--- src/rtl/i2c_pkg.sv ---
`default_nettype none
// +----------------------------------------------------------------------+
// | Module   : i2c_pkg                                                   |
// | Purpose  : Shared I2C definitions: target FSM state encoding and     |
// |            the ACK/NACK and read/write bit values as seen on SDA.    |
// | Revision : 1.0  initial release                                      |
// +----------------------------------------------------------------------+
package i2c_pkg;

    // Target FSM state encoding
    typedef logic [2:0] state_t;

    localparam state_t c_st_idle     = 3'd0;
    localparam state_t c_st_addr     = 3'd1;
    localparam state_t c_st_addr_ack = 3'd2;
    localparam state_t c_st_rx_byte  = 3'd3;
    localparam state_t c_st_rx_ack   = 3'd4;
    localparam state_t c_st_tx_byte  = 3'd5;
    localparam state_t c_st_tx_ack   = 3'd6;
    localparam state_t c_st_ignore   = 3'd7;

    // Bus-level bit meanings
    localparam logic I2C_ACK  = 1'b0;
    localparam logic I2C_NACK = 1'b1;
    localparam logic I2C_WR   = 1'b0;
    localparam logic I2C_RD   = 1'b1;

endpackage
`default_nettype wire

--- src/rtl/i2c_bus_sync.sv ---
`default_nettype none
// +----------------------------------------------------------------------+
// | Module   : i2c_bus_sync                                              |
// | Purpose  : Brings SCL/SDA into the clk domain and produces one-clk   |
// |            SCL rise/fall and START/STOP pulses.                      |
// | Ports    : clk, rst (async, active-low)                              |
// |            i_scl, i_sda     raw bus pins                             |
// |            o_sda            SDA value belonging to the pulse cycle   |
// |            o_scl_rise/fall  registered SCL edge pulses               |
// |            o_start/o_stop   registered bus condition pulses          |
// | Revision : 1.0  initial release                                      |
// +----------------------------------------------------------------------+
module i2c_bus_sync #(
    parameter int SYNC_STAGES = 2
) (
    input  logic clk,
    input  logic rst,
    input  logic i_scl,
    input  logic i_sda,
    output logic o_sda,
    output logic o_scl_rise,
    output logic o_scl_fall,
    output logic o_start,
    output logic o_stop
);

    // Never fewer than two synchronizer flops, whatever is requested
    localparam int c_STAGES = (SYNC_STAGES < 2) ? 2 : SYNC_STAGES;

    logic [c_STAGES-1:0] r_scl_sync;
    logic [c_STAGES-1:0] r_sda_sync;
    logic                r_scl_d;
    logic                r_sda_d;
    logic                r_scl_rise;
    logic                r_scl_fall;
    logic                r_start;
    logic                r_stop;

    logic w_scl;
    logic w_sda;

    assign w_scl = r_scl_sync[c_STAGES-1];
    assign w_sda = r_sda_sync[c_STAGES-1];

    // Bus idles high, so everything resets to 1 to avoid phantom edges
    always_ff @(posedge clk or negedge rst) begin
        if (!rst) begin
            r_scl_sync <= '1;
            r_sda_sync <= '1;
            r_scl_d    <= 1'b1;
            r_sda_d    <= 1'b1;
            r_scl_rise <= 1'b0;
            r_scl_fall <= 1'b0;
            r_start    <= 1'b0;
            r_stop     <= 1'b0;
        end else begin
            r_scl_sync <= {r_scl_sync[c_STAGES-2:0], i_scl};
            r_sda_sync <= {r_sda_sync[c_STAGES-2:0], i_sda};
            r_scl_d    <= w_scl;
            r_sda_d    <= w_sda;
            r_scl_rise <= w_scl & ~r_scl_d;
            r_scl_fall <= ~w_scl & r_scl_d;
            r_start    <= w_scl & r_scl_d & r_sda_d & ~w_sda;
            r_stop     <= w_scl & r_scl_d & ~r_sda_d & w_sda;
        end
    end

    // Pulses are registered one clk after detection; r_sda_d holds the
    // SDA value from the detection cycle, so it lines up with them.
    assign o_sda      = r_sda_d;
    assign o_scl_rise = r_scl_rise;
    assign o_scl_fall = r_scl_fall;
    assign o_start    = r_start;
    assign o_stop     = r_stop;

endmodule
`default_nettype wire

--- src/rtl/i2c_target.sv ---
`default_nettype none
// +----------------------------------------------------------------------+
// | Module   : i2c_target                                                |
// | Purpose  : Single-address I2C target. Oversamples SCL/SDA, ACKs its  |
// |            address, delivers write bytes and fetches read bytes      |
// |            through a request handshake. Never stretches SCL.         |
// | Ports    : clk, rst (async, active-low), enable (low = held idle)    |
// |            SCL, SDA      bus inputs                                  |
// |            sda_pull      1 = pull SDA low                            |
// |            addressed     high from address ACK until STOP/rSTART     |
// |            rx_data/rx_valid  received write byte + one-clk strobe    |
// |            tx_data/tx_req    read byte + one-clk request pulse       |
// | Revision : 1.0  initial release                                      |
// +----------------------------------------------------------------------+
module i2c_target #(
    parameter logic [6:0] ADDR        = 7'h3C,
    parameter int         SYNC_STAGES = 2
) (
    input  logic       clk,
    input  logic       rst,
    input  logic       enable,
    input  logic       SCL,
    input  logic       SDA,
    output logic       sda_pull,
    output logic       addressed,
    output logic [7:0] rx_data,
    output logic       rx_valid,
    input  logic [7:0] tx_data,
    output logic       tx_req
);

    import i2c_pkg::*;

    logic w_sda;
    logic w_rise;
    logic w_fall;
    logic w_start;
    logic w_stop;

    i2c_bus_sync #(
        .SYNC_STAGES (SYNC_STAGES)
    ) u_bus_sync (
        .clk        (clk),
        .rst        (rst),
        .i_scl      (SCL),
        .i_sda      (SDA),
        .o_sda      (w_sda),
        .o_scl_rise (w_rise),
        .o_scl_fall (w_fall),
        .o_start    (w_start),
        .o_stop     (w_stop)
    );

    state_t     r_state;
    logic [7:0] r_shift;
    logic [3:0] r_cnt;
    logic       r_rw;
    logic       r_sda_pull;
    logic       r_addressed;
    logic [7:0] r_rx_data;
    logic       r_rx_valid;
    logic       r_tx_req;

    state_t     w_state_next;
    logic [7:0] w_shift_next;
    logic [3:0] w_cnt_next;
    logic       w_rw_next;
    logic       w_sda_pull_next;
    logic       w_addressed_next;
    logic [7:0] w_rx_data_next;
    logic       w_rx_valid_next;
    logic       w_tx_req_next;

    logic [7:0] w_byte_in;
    logic       w_last_bit;
    logic       w_addr_hit;

    assign w_byte_in  = {r_shift[6:0], w_sda};
    assign w_last_bit = (r_cnt == 4'd7);
    assign w_addr_hit = (w_byte_in[7:1] == ADDR);

    // ------------------------------------------------------------------
    // State and datapath registers. enable low behaves like reset.
    // ------------------------------------------------------------------
    always_ff @(posedge clk or negedge rst) begin
        if (!rst) begin
            r_state     <= c_st_idle;
            r_shift     <= 8'h00;
            r_cnt       <= 4'd0;
            r_rw        <= I2C_WR;
            r_sda_pull  <= 1'b0;
            r_addressed <= 1'b0;
            r_rx_data   <= 8'h00;
            r_rx_valid  <= 1'b0;
            r_tx_req    <= 1'b0;
        end else if (!enable) begin
            r_state     <= c_st_idle;
            r_shift     <= 8'h00;
            r_cnt       <= 4'd0;
            r_rw        <= I2C_WR;
            r_sda_pull  <= 1'b0;
            r_addressed <= 1'b0;
            r_rx_data   <= 8'h00;
            r_rx_valid  <= 1'b0;
            r_tx_req    <= 1'b0;
        end else begin
            r_state     <= w_state_next;
            r_shift     <= w_shift_next;
            r_cnt       <= w_cnt_next;
            r_rw        <= w_rw_next;
            r_sda_pull  <= w_sda_pull_next;
            r_addressed <= w_addressed_next;
            r_rx_data   <= w_rx_data_next;
            r_rx_valid  <= w_rx_valid_next;
            r_tx_req    <= w_tx_req_next;
        end
    end

    // ------------------------------------------------------------------
    // Next-state logic. START/STOP override any bit activity.
    // In the two ACK states the current sda_pull tells whether the ACK
    // slot has begun (first fall drives it, second fall ends it).
    // ------------------------------------------------------------------
    always_comb begin
        w_state_next = r_state;
        if (w_stop) begin
            w_state_next = c_st_idle;
        end else if (w_start) begin
            w_state_next = c_st_addr;
        end else begin
            case (r_state)
                c_st_addr: begin
                    if (w_rise && w_last_bit)
                        w_state_next = w_addr_hit ? c_st_addr_ack : c_st_ignore;
                end
                c_st_addr_ack: begin
                    if (w_fall && r_sda_pull)
                        w_state_next = (r_rw == I2C_RD) ? c_st_tx_byte : c_st_rx_byte;
                end
                c_st_rx_byte: begin
                    if (w_rise && w_last_bit)
                        w_state_next = c_st_rx_ack;
                end
                c_st_rx_ack: begin
                    if (w_fall && r_sda_pull)
                        w_state_next = c_st_rx_byte;
                end
                c_st_tx_byte: begin
                    if (w_fall && (r_cnt == 4'd8))
                        w_state_next = c_st_tx_ack;
                end
                c_st_tx_ack: begin
                    if (w_rise && (w_sda == I2C_NACK))
                        w_state_next = c_st_ignore;
                    else if (w_fall && (r_cnt != 4'd0))
                        w_state_next = c_st_tx_byte;
                end
                default: w_state_next = r_state;
            endcase
        end
    end

    // ------------------------------------------------------------------
    // Output / datapath logic
    // ------------------------------------------------------------------
    always_comb begin
        w_shift_next     = r_shift;
        w_cnt_next       = r_cnt;
        w_rw_next        = r_rw;
        w_sda_pull_next  = r_sda_pull;
        w_addressed_next = r_addressed;
        w_rx_data_next   = r_rx_data;
        w_rx_valid_next  = 1'b0;
        w_tx_req_next    = 1'b0;

        if (w_stop || w_start) begin
            w_cnt_next       = 4'd0;
            w_sda_pull_next  = 1'b0;
            w_addressed_next = 1'b0;
        end else begin
            case (r_state)
                c_st_addr: begin
                    if (w_rise) begin
                        w_shift_next = w_byte_in;
                        w_cnt_next   = r_cnt + 4'd1;
                        if (w_last_bit) begin
                            w_cnt_next = 4'd0;
                            if (w_addr_hit)
                                w_rw_next = w_byte_in[0];
                        end
                    end
                end
                c_st_addr_ack: begin
                    if (w_rise && r_sda_pull && (r_rw == I2C_RD))
                        w_tx_req_next = 1'b1;
                    if (w_fall) begin
                        if (!r_sda_pull) begin
                            w_sda_pull_next  = 1'b1;
                            w_addressed_next = 1'b1;
                        end else if (r_rw == I2C_RD) begin
                            w_shift_next    = tx_data;
                            w_sda_pull_next = ~tx_data[7];
                            w_cnt_next      = 4'd0;
                        end else begin
                            w_sda_pull_next = 1'b0;
                            w_cnt_next      = 4'd0;
                        end
                    end
                end
                c_st_rx_byte: begin
                    if (w_rise) begin
                        w_shift_next = w_byte_in;
                        w_cnt_next   = r_cnt + 4'd1;
                        if (w_last_bit) begin
                            w_rx_data_next  = w_byte_in;
                            w_rx_valid_next = 1'b1;
                            w_cnt_next      = 4'd0;
                        end
                    end
                end
                c_st_rx_ack: begin
                    if (w_fall)
                        w_sda_pull_next = ~r_sda_pull;
                end
                c_st_tx_byte: begin
                    // Count rises; after the 8th bit's fall hand SDA back
                    if (w_rise)
                        w_cnt_next = r_cnt + 4'd1;
                    if (w_fall) begin
                        if (r_cnt == 4'd8) begin
                            w_sda_pull_next = 1'b0;
                            w_cnt_next      = 4'd0;
                        end else begin
                            w_shift_next    = {r_shift[6:0], 1'b0};
                            w_sda_pull_next = ~r_shift[6];
                        end
                    end
                end
                c_st_tx_ack: begin
                    // r_cnt != 0 marks "master ACKed, load on next fall"
                    if (w_rise && (w_sda == I2C_ACK)) begin
                        w_tx_req_next = 1'b1;
                        w_cnt_next    = 4'd1;
                    end
                    if (w_fall && (r_cnt != 4'd0)) begin
                        w_shift_next    = tx_data;
                        w_sda_pull_next = ~tx_data[7];
                        w_cnt_next      = 4'd0;
                    end
                end
                default: begin
                    w_sda_pull_next = 1'b0;
                end
            endcase
        end
    end

    assign sda_pull  = r_sda_pull;
    assign addressed = r_addressed;
    assign rx_data   = r_rx_data;
    assign rx_valid  = r_rx_valid;
    assign tx_req    = r_tx_req;

endmodule
`default_nettype wire

--- config.mk ---
export PLATFORM = asap7
export DESIGN_NAME = i2c_target
export DESIGN_NICKNAME = d
export VERILOG_FILES = /design/src/rtl/i2c_pkg.sv /design/src/rtl/i2c_bus_sync.sv /design/src/rtl/i2c_target.sv
export SDC_FILE = /design/constraint.sdc
export NUM_CORES = 1
export LEC_CHECK = 0
export BUFFER_PORTS_ARGS = -buffer_cell BUFx2_ASAP7_75t_R
export CORE_ASPECT_RATIO = 1.25
export CORE_MARGIN = 3
export CORE_UTILIZATION = 53
export CORNER = TC
export CTS_CLUSTER_DIAMETER = 40
export DETAILED_ROUTE_END_ITERATION = 8
export PLACE_DENSITY = 0.87
export RECOVER_POWER = 50
export SYNTH_ARGS = -nofsm -noshare
export SYNTH_HDL_FRONTEND = slang
export SYNTH_SLANG_ARGS = --single-unit
--- constraint.sdc ---
# times in ps, capacitances in fF
create_clock -name clk -period 270 [get_ports clk]
set_input_delay 67.5 -clock clk [delete_from_list [all_inputs] [get_ports clk]]
set_output_delay 67.5 -clock clk [all_outputs]
set_load 1 [all_outputs]
After elaboration in Yosys (flattened, before gate mapping) --
Cells that the tools add are included.
Operators by class: $add $sub $neg 1, reductions and logical operators 18, bitwise operators 14, eq/ne operators 42, muxes and demuxes 71
Operator list (count):
- 7-bit two-way mux | 9
- 4-bit two-way mux | 11
- 8-bit two-way mux | 5
- 3-bit two-way mux | 12
- 1-bit two-way mux | 29
- 7-bit case mux with 4 select lines | 1
- 5-bit by 3-bit inequality test with 1-bit output (second input constant) | 5
- 3-bit case mux with 6 select lines | 1
- 4-bit case mux with 4 select lines | 1
- 3-bit by 2-bit inequality test with 1-bit output (second input constant) | 5
- 5-bit AND reduction | 3
- 3-bit inequality test (second input constant) | 4
- 4-bit by 3-bit inequality test with 1-bit output (second input constant) | 3
- 2-bit by 1-bit inequality test with 1-bit output (second input constant) | 5
- 3-bit equality test (second input constant) | 3
- 9-bit by 1-bit inequality test with 1-bit output (second input constant) | 1
- 9-bit AND reduction | 1
- 1-bit logical AND | 8
- 4-bit inequality test (second input constant) | 2
- 1-bit AND | 7
- 7-bit by 6-bit equality test with 1-bit output (second input constant) | 1
- 1-bit NOT | 7
- 7-bit AND reduction | 1
- 3-bit by 2-bit equality test with 1-bit output (second input constant) | 2
- other kinds (18) | 19
Storage, ports and cells: flip-flop bits (word level) 37, bits of input ports 13

Depth between registers and ports, before layout --
Gate-level depths: netlist of the first run.
depth after elaboration 8, depth in mapped cells 7, mapped depth without buffers 5

Cells and area by module --
Synthesis of the first run repeated with hierarchy kept, for this count alone.
Second synthesis, totals: cell total of the unflattened synthesis 260, area total of the unflattened synthesis 35.327 um^2
Modules (own cells, without submodules):
- i2c_target | cells each 235, sequential area each 10.235 um^2, instances 1, area an instance 30.589 um^2
- i2c_bus_sync | cells each 25, sequential area each 3.791 um^2, instances 1, area an instance 4.738 um^2

Worst setup path before layout of the first run --
No wires, ideal clock.
path kind register -> register, start point reg u_bus_sync.r_scl_rise, in the netlist u_bus_sync.o_scl_rise, end point reg r_rx_data[0], in the netlist rx_data[0], library setup time 26.9 ps, setup slack -12.9 ps, cell stages (with the launch flop) 7, period minus slack after synthesis 282.9 ps, buffers on the path 2, arrival 256.0 ps, required time 243.1 ps, cells stage by stage DFFASRHQNx1 > BUFx4f > OR4x1 > OR5x1 > OR3x1 > BUFx6f > OAI22x1
On the way: word-level cells in the longest chain between the ends 2
RTL lines:
- from (decl) | RTL line i2c_bus_sync.sv:34 | logic r_scl_rise;
- from (signal assigned) | RTL line i2c_bus_sync.sv:61 | r_scl_rise <= w_scl & ~r_scl_d;
- 2-bit by 1-bit inequality test with 1-bit output (no source line)
- 4-bit AND reduction (no source line)
- to (signal assigned) | RTL line i2c_target.sv:113 | r_rx_data <= w_rx_data_next;
- to (decl) | RTL line i2c_target.sv:60 | logic [7:0] r_rx_data;
No other way between the ends. A chain may end at the register's enable or synchronous reset.

Final worst setup path of the first run --
start point reg r_cnt[0], end point reg r_rx_data[0], in the netlist rx_data[0]
On the way: word-level cells in the longest chain between the ends 3
RTL lines:
- from (decl) | RTL line i2c_target.sv:56 | logic [3:0] r_cnt;
- from (signal assigned) | RTL line i2c_target.sv:109 | r_cnt <= w_cnt_next;
- 4-bit by 3-bit equality test with 1-bit output | RTL line i2c_target.sv:79 | assign w_last_bit = (r_cnt == 4'd7);
- 2-bit by 1-bit inequality test with 1-bit output (no source line)
- 4-bit AND reduction (no source line)
No other way between the ends.

==> impl_metrics.ini, run 1 <==
[outcome]
outcome = complete, but fails checks
violations = negative setup slack

[placement]
port_buffers = 24
dp_hpwl_um = 570
routabilityCongestion = 0.523
dp_cells = 381
dpl-instance-area_sq_um = 39.7

[worst_setup_path]
crit_type = reg -> reg
arrival_ps = 311
cp_max_fo = 9
worstPathRequired_ps = 304
worstSetupStartpoint = r_cnt[0]
reg2reg_to = rx_data[0]
endpoint = rx_data[0]
r2r_start = r_cnt[0]
rrSetupSlack_ps = -7
r2r_cells = 5
crit_path_end_kind = flip-flop
cp-start-kind = flip-flop

[floorplan]
io_pins = 25
rows = 31
dieArea_sq_um = 192
fp.dieW_um = 13.0
coreArea_sq_um = 58.3
die_height_um = 14.8
start_util = 0.560

[route]
wl_per_cell_um = 1.85
viasPerCell = 6.65
via_count = 2599
first_pass_iters = 4
detail-route-antenna-nets = 0
drc = 0
drtIter0Drc = 86
routed_wl_um = 725

[clock_network]
holdBufCountCts = 0
clock_latency_ps = 56
cts_buffers = 5
cts_tree = done
h-tree-depth = 2
cts_root_buf = BUFx2
cts_sinks = 37
clk_path_buf_depth = 2
clk_pin_slew_ps = 38

[cells_and_area]
num_antenna_cells = 0
fin_cells = 391
final_area_sq_um = 41.1
utilization = 0.705
nNetsFinal = 341
layout-drive-gt1-share = 0.356
area_growth_pct = 25.9
multi_input_area_sq_um = 16.0
seq_area_sq_um = 14.0
n_fill_cell = 295

[pwr]
swShare = 0.427
peakVddDrop_mv = 3.96
p_total_mw = 0.623
p_comb_frac = 0.587
power_leakage_nw = 30.9
switchingPower_mw = 0.266
powerDensity_nw_per_um2 = 15200
p_int_mw = 0.357
pwr-share-seq = 0.255
pwr-share-clk = 0.158

[timing]
layout_setup_ws_ps = -7.08
finalCritPeriodShare = 1.03
max_freq_mhz = 3610
worst_pin_slew_ps = 133
slew_headroom = 0.583
finClkSkew_ps = 6.52
slew_viol_final = 0
rsz0062_at_grt = yes
min_period_ps = 277
hold_violations = 0
fin_tns_setup_ps = -47.7
finalSetupViolCount = 15

[yosys]
yosys.area.top_type = DFFASRHQNx1
synth_cell_types = 34
synthDominantCellAreaShare = 0.430
ys_seq_area_frac = 0.430
ys.flop_type = DFFASRHQNx1
synth.most_common_cell = DFFASRHQNx1
syn-cell-area_sq_um = 32.6
synthArstFlopShare = 1.00
yosys-top-cells-count = DFFASRHQNx1 (37), INVx1 (35), AO21x1 (19)
syn_area_per_cell_sq_um = 0.136
synthCells = 240
yosys_warnings = 1
synth-seq-cells = 37
ys_top_cells_by_area = DFFASRHQNx1 (43%), AO21x1 (5.1%), INVx1 (4.7%)

[global_route]
grt_pass1_wl_um = 1150
grt_remaining_overflow = 0
grt.total_usage = 0.0462
grt_max_degree = 29
grt_pass1_vias = 2379

[job]
max_cap_viol_count = 0

[hold_path]
hp-class = in -> reg
[power by group through the flow]
stage | clock (mW) | sequential, mW | combinational [mW]
final | 0.0983 | 0.159 | 0.366
after global routing | 0.105 | 0.160 | 0.380
after CTS | 0.0989 | 0.159 | 0.357
after detailed placement | 0 | 0.162 | 0.348
after global placement | 0 | 0.162 | 0.343
after floorplan | 0 | 0.162 | 0.263
[layout by cell type (no fill, tap or decap), types with 3 or more instances in the layout]
master / n
AND3x1: 11
BUFx3: 32
INVx2: 3
OR2x2: 9
AND5x1: 3
NAND2x1: 16
BUFx2: 28
AO32x1: 4
NOR2x1: 9
OAI22x1: 10
TIEHIx1: 37
OR5x1: 3
INVx1: 33
OA21x2: 12
AND2x2: 6
AO21x1: 19
OAI21x1: 4
AND4x1: 5
BUFx6f: 4
OA211x2: 11
DFFASRHQNx1: 37
OR3x1: 12
[worst min path at each step]
| stage | cells after the start | endpoint | start | slack (ps) |
|---|---|---|---|---|
| finish | 1 | u_bus_sync.r_sda_sync[0] | SDA | 7 |
| global route | 1 | u_bus_sync.r_scl_sync[0] | SCL | 2 |
| CTS | 1 | u_bus_sync.r_scl_sync[0] | SCL | 6 |
| detailed placement | 1 | u_bus_sync.r_scl_sync[1] | u_bus_sync.r_scl_sync[0] | 47 |
| global placement | 1 | u_bus_sync.r_sda_sync[1] | u_bus_sync.r_sda_sync[0] | 48 |
| floorplan | 0 | u_bus_sync.o_sda | rst | 41 |
[logic make-up after synthesis]
kind of cell    synth area share
flops                      0.430
other cells              0.00134
xor+xnor                 0.00983
compound gates             0.239
buf+inv                   0.0853
fa+ha+maj                0.00402
simple gates               0.231
[per-layer routing]
layer	track usage	wire length (um)
M7	0	0
M6	0	0
M5	0.0134	30
M4	0.0190	86
M3	0.0986	376
M2	0.0921	233
[critical path, cell delays in order, from the launching register on]
cell and delay (ps):
DFFASRHQNx1 76, OR4x1 49, OR5x1 51, OR3x1 36, BUFx6f 25, OAI22x1 16
[metrics by stage]
step,setup WS (ps),hold slack (ps)
floorplan,-6.33,40.8
global placement,-0.231,48.2
detailed placement,-1.26,47.4
CTS,-2.66,6.06
global route,-11.7,2.01
finish,-7.08,7.35
[layout make-up]
| type | count | area share |
|---|---|---|
| Inverter | 36 | 0.0394 |
| Clock inverter | 2 | 0.00958 |
| Clock buffer | 6 | 0.0138 |
| Tie cell | 37 | 0.0394 |
| Tap cell | 62 | 0.0440 |
| Sequential cell | 37 | 0.341 |
| Multi-Input combinational cell | 152 | 0.389 |
| Timing Repair Buffer | 59 | 0.123 |
[timing repair]
item / CTS / global route
setup buffers: 1 / 1
pin swaps: 5 / 10
cloned: 0 / 0
resized for setup: 5 / 3
setup endpoints to repair: 20 / 22
[state kept, by name (all words and copies together) (netlist names), 2 cells and up]
| signal | count |
|---|---|
| r_state | 3 |
| rx_data | 8 |
| u_bus_sync.r_scl_sync | 2 |
| r_shift | 7 |
| u_bus_sync.r_sda_sync | 2 |
| r_cnt | 4 |
(Power assumes the default switching activity.)
==> run 2, diff against run 1 <==
--- a/config.mk
+++ b/config.mk
@@ -7,11 +7,11 @@
 export LEC_CHECK = 0
 export BUFFER_PORTS_ARGS = -buffer_cell BUFx2_ASAP7_75t_R
 export CORE_ASPECT_RATIO = 1.25
-export CORE_MARGIN = 3
 export CORE_UTILIZATION = 53
 export CORNER = TC
 export CTS_CLUSTER_DIAMETER = 40
 export DETAILED_ROUTE_END_ITERATION = 8
+export HOLD_SLACK_MARGIN = 10.0
 export PLACE_DENSITY = 0.87
 export RECOVER_POWER = 50
 export SYNTH_ARGS = -nofsm -noshare
==> impl_metrics.ini, run 2 (synthesis gave the netlist of run 1 again) <==
[worst_setup_path]
arrival_ps = 319
worstPathRequired_ps = 309
crit_path_end_kind = flip-flop
crit_type = reg -> reg
cp-start-kind = flip-flop
cp_max_fo = 8

[outcome]
violations = negative setup slack
outcome = complete, but fails checks

[timing]
hold_violations = 0
slew_viol_final = 0
worst_pin_slew_ps = 110
finalSetupViolCount = 16
finClkSkew_ps = 5.08
rsz0062_at_grt = yes
slew_headroom = 0.656
min_period_ps = 281
max_freq_mhz = 3560
finalCritPeriodShare = 1.04
layout_setup_ws_ps = -10.7

[cells_and_area]
seq_area_sq_um = 14.0
fin_cells = 403
n_fill_cell = 291
area_growth_pct = 28.7
multi_input_area_sq_um = 15.9
final_area_sq_um = 42.0
largest_register_ffs = 8
num_antenna_cells = 0
layout-drive-gt1-share = 0.375
final_cell_mix = DFFASRHQNx1 (37), TIEHIx1 (37), BUFx3 (34)
utilization = 0.698
nNetsFinal = 351

[placement]
port_buffers = 24
dpl-instance-area_sq_um = 40.0
routabilityCongestion = 0.557
dp_slack_ps = -7.88
dp_cells = 384
dp_hpwl_um = 521

[route]
drtIter0Drc = 51
routed_wl_um = 710
viasPerCell = 6.51
drc = 0
wl_per_cell_um = 1.76
via_count = 2625
first_pass_iters = 4
detail-route-antenna-nets = 0

[floorplan]
io_pins = 25
coreArea_sq_um = 60.2
dieArea_sq_um = 97.2
rows = 32
start_util = 0.542
die_height_um = 10.8
fp.dieW_um = 9.02

[clock_network]
cts_root_buf = BUFx2
clock_latency_ps = 54
h-tree-depth = 2
cts_sinks = 37
clk_pin_slew_ps = 36
cts_buffers = 5
cts_tree = done
clk_path_buf_depth = 2

[global_route]
grt_pass1_vias = 2545
grt_pass1_wl_um = 1130
grt.total_usage = 0.0929
grt_remaining_overflow = 0
grt_max_degree = 22

[pwr]
power_leakage_nw = 32.8
peakVddDrop_mv = 3.78
powerDensity_nw_per_um2 = 15400

[hold_path]
hp-class = in -> async

[job]
max_cap_viol_count = 0
==> run 2: cell types whose count changed in the layout (fill, tap and decap cells not counted), moves of 2 or more <==
cell,change
BUFx6f,+4
BUFx8,+2
BUFx3,+2
BUFx2,+4
==> run 2: final timing paths <==
| path | startpoint | to | slack [ps] | depth (start not counted) |
|---|---|---|---|---|
| max in group asynchronous | rst | r_shift[5] | 161 | 2 |
| min in group clk | SDA | u_bus_sync.r_sda_sync[0] | 23 | 2 |
| max | r_cnt[1] | r_shift[3] | -11 | 6 |
| min reg2reg | u_bus_sync.r_sda_sync[0] | u_bus_sync.r_sda_sync[1] | 45 | 1 |
| max reg2reg | r_cnt[1] | r_shift[3] | -11 | 6 |
| min | rst | r_cnt[0] | 16 | 1 |
==> run 2: what timing repair did <==
item	CTS	global route
pin swaps	8	8
endpoints found under the hold margin	2	0
cloned	0	1
setup endpoints to repair	22	22
resized for setup	3	6
hold buffers	2	0
setup buffers	5	3
==> run 2: area by class of cell <==
type | instances | area share
multi-input cells | 152 | 0.379
well taps | 64 | 0.0444
clock inverters | 1 | 0.00278
repair buffers | 69 | 0.145
inverters | 36 | 0.0385
flip-flops and latches | 37 | 0.334
clock buffers | 7 | 0.0170
tie cells | 37 | 0.0385
==> run 2: power by group <==
part           switching, mW  internal (mW)
combinational          0.192          0.192
clock                 0.0576         0.0462
sequential            0.0210          0.138
total                  0.271          0.375
==> run 2: stage by stage <==
step / hold WS (ps) / setup TNS [ps] / power (mW)
global placement: 47.7 / -38.7 / 0.502
detailed placement: 49.4 / -82.4 / 0.506
floorplan: 40.8 / -50.6 / 0.425
CTS: 16.9 / -91.6 / 0.623
global route: 14.9 / -209 / 0.664
finish: 15.6 / -125 / 0.647
==> run 2: per-layer routing <==
metal  GRT usage  part of all wire  vias up  routed length [um]
M3         0.211              0.55      199                 390
M1             -                 -      993                   -
M4        0.0254              0.11       28                  79
M6             0                 0        0                   0
M2         0.182              0.30     1405                 212
M7             0                 0        -                   0
M5        0.0301             0.038        0                  27
==> run 2: critical path: stages, from the launching register on <==
cell and delay (ps):
DFFASRHQNx1 66, BUFx3 24, AND3x2 33, AOI211x1 20
OR4x2 60, NAND2x2 28, OA211x2 33
==> run 3, diff against run 2 <==
--- a/config.mk
+++ b/config.mk
@@ -11,6 +11,7 @@
 export CORNER = TC
 export CTS_CLUSTER_DIAMETER = 40
 export DETAILED_ROUTE_END_ITERATION = 8
+export GPL_TIMING_DRIVEN = 0
 export HOLD_SLACK_MARGIN = 10.0
 export PLACE_DENSITY = 0.87
 export RECOVER_POWER = 50
==> impl_metrics.ini, run 3 (synthesis gave the netlist of run 1 again) <==
[outcome]
outcome = complete, but fails checks
violations = negative setup slack

[worst_setup_path]
cpMaxStageDelayCell = DFFASRHQNx1
crit_type = reg -> reg
path_cells = BUFx6f > OR4x1 > OR5x1 > OR3x1 > BUFx6f > OAI22x1
crit_path_end_kind = flip-flop
cp_common_cell = BUFx6f
worst_path_largest_cell_delay_ps = 67
rrSetupSlack_ps = -26
critical_path_buf_inv_count = 2
r2r_cells = 6
worstPathRequired_ps = 302
cp-start-kind = flip-flop
cp_max_fo = 9
r2r_start = r_cnt[1]
cp_top_family = simple AND/OR/NAND/NOR gates
reg2reg_to = rx_data[5]
arrival_ps = 328
cp_num_cells = 6

[global_route]
grt_remaining_overflow = 0
grt_pass1_wl_um = 1070
grt_max_degree = 38
grt_pass1_vias = 2309
grt.total_usage = 0.0873

[timing]
layout_setup_ws_ps = -26.2
min_period_ps = 296
finalCritPeriodShare = 1.10
slew_headroom = 0.455
max_freq_mhz = 3380
hold_slack_ps = 26.9
slew_viol_final = 0
worst_pin_slew_ps = 174
finalSetupViolCount = 21
finClkSkew_ps = 7.32
rsz0062_at_grt = yes
hold_violations = 0

[cells_and_area]
final_area_sq_um = 41.0
final_cell_mix = BUFx2 (37), DFFASRHQNx1 (37), TIEHIx1 (37)
num_antenna_cells = 0
area_growth_pct = 25.5
nNetsFinal = 340
largest_register_ffs = 8
layout-drive-gt1-share = 0.360
n_fill_cell = 302

[floorplan]
fp.dieW_um = 9.02
io_pins = 25
rows = 32
coreArea_sq_um = 60.2
die_height_um = 10.8
dieArea_sq_um = 97.2
start_util = 0.542

[clock_network]
cts_sinks = 37
cts_root_buf = BUFx2
clock_latency_ps = 55
clk_pin_slew_ps = 37
cts_buffers = 5
clk_path_buf_depth = 2
h-tree-depth = 2
cts_tree = done

[route]
wl_per_cell_um = 1.69
drtIter0Drc = 118
via_count = 2536
viasPerCell = 6.47
drc = 0
route.m3.wl_um = 347
detail-route-antenna-nets = 0
first_pass_iters = 4
routed_wl_um = 662
wl_m2_um = 218
wl_m4_um = 73

[placement]
port_buffers = 24
dp_hpwl_um = 462
routabilityCongestion = 0.568
dpl-instance-area_sq_um = 37.9

[pwr]
p_total_mw = 0.604
power_leakage_nw = 31.1
peakVddDrop_mv = 4.17
powerDensity_nw_per_um2 = 14700

[hold_path]
hp-class = in -> reg
hp-start = SCL
hold_depth = 2
hold_end = u_bus_sync.r_scl_sync[0]

[job]
max_cap_viol_count = 0
-- run 3: changes by cell type in the layout (fill, tap and decap cells not counted), sizes merged --
cell	change
BUF	-10
INV	-1
-- run 3: layout make-up --
type / count / area [sq um] / area share
tie cells: 37 / 1.62 / 0.0395
repair buffers: 44 / 3.53 / 0.0861
plain buffers: 14 / 1.44 / 0.0352
well taps: 64 / 1.87 / 0.0455
flip-flops and latches: 37 / 14.0 / 0.342
inverters: 36 / 1.63 / 0.0398
clock buffers: 8 / 0.846 / 0.0206
multi-input cells: 152 / 16.0 / 0.391
-- run 3: worst max path at each step --
stage,start,to
3_3_place_gp,u_bus_sync.o_scl_rise,rx_data[5]
3_5_place_dp,u_bus_sync.o_scl_rise,rx_data[5]
5_1_grt,r_cnt[1],rx_data[5]
2_1_floorplan,u_bus_sync.o_scl_rise,rx_data[0]
6_report,r_cnt[1],rx_data[5]
4_1_cts,r_cnt[1],rx_data[5]
-- run 3: what timing repair did --
action	CTS	global route
endpoints found under the setup margin	23	25
pin swaps	6	12
cloned	1	0
endpoints found under the hold margin	2	0
hold buffers	2	0
setup buffers	8	9
gates resized for setup	9	7
-- run 3: through the flow --
step | setup slack [ps] | setup TNS (ps) | std cells | util
final | -26.2 | -329 | 392 | 0.681
after CTS | -20.9 | -249 | 383 | 0.665
after global routing | -29.5 | -401 | 392 | 0.681
after floorplan | -6.33 | -50.6 | 276 | -
after global placement | -18.7 | -265 | 364 | 0.630
after detailed placement | -19.5 | -263 | 364 | 0.630
-- run 3: per-layer routing --
metal / track usage / share of wire / up-vias
M7: 0 / 0 / -
M4: 0.0271 / 0.11 / 22
M3: 0.176 / 0.52 / 200
M2: 0.197 / 0.33 / 1344
M6: 0 / 0 / 0
M5: 0.0270 / 0.035 / 0
M1: - / - / 970
-- run 3: where the power goes --
part	total [mW]	internal [mW]	leakage (nW)	switching (mW)
clock	0.106	0.0533	1.02	0.0531
sequential	0.164	0.138	5.61	0.0257
combinational	0.334	0.157	24.5	0.177
total	0.604	0.348	31.1	0.256
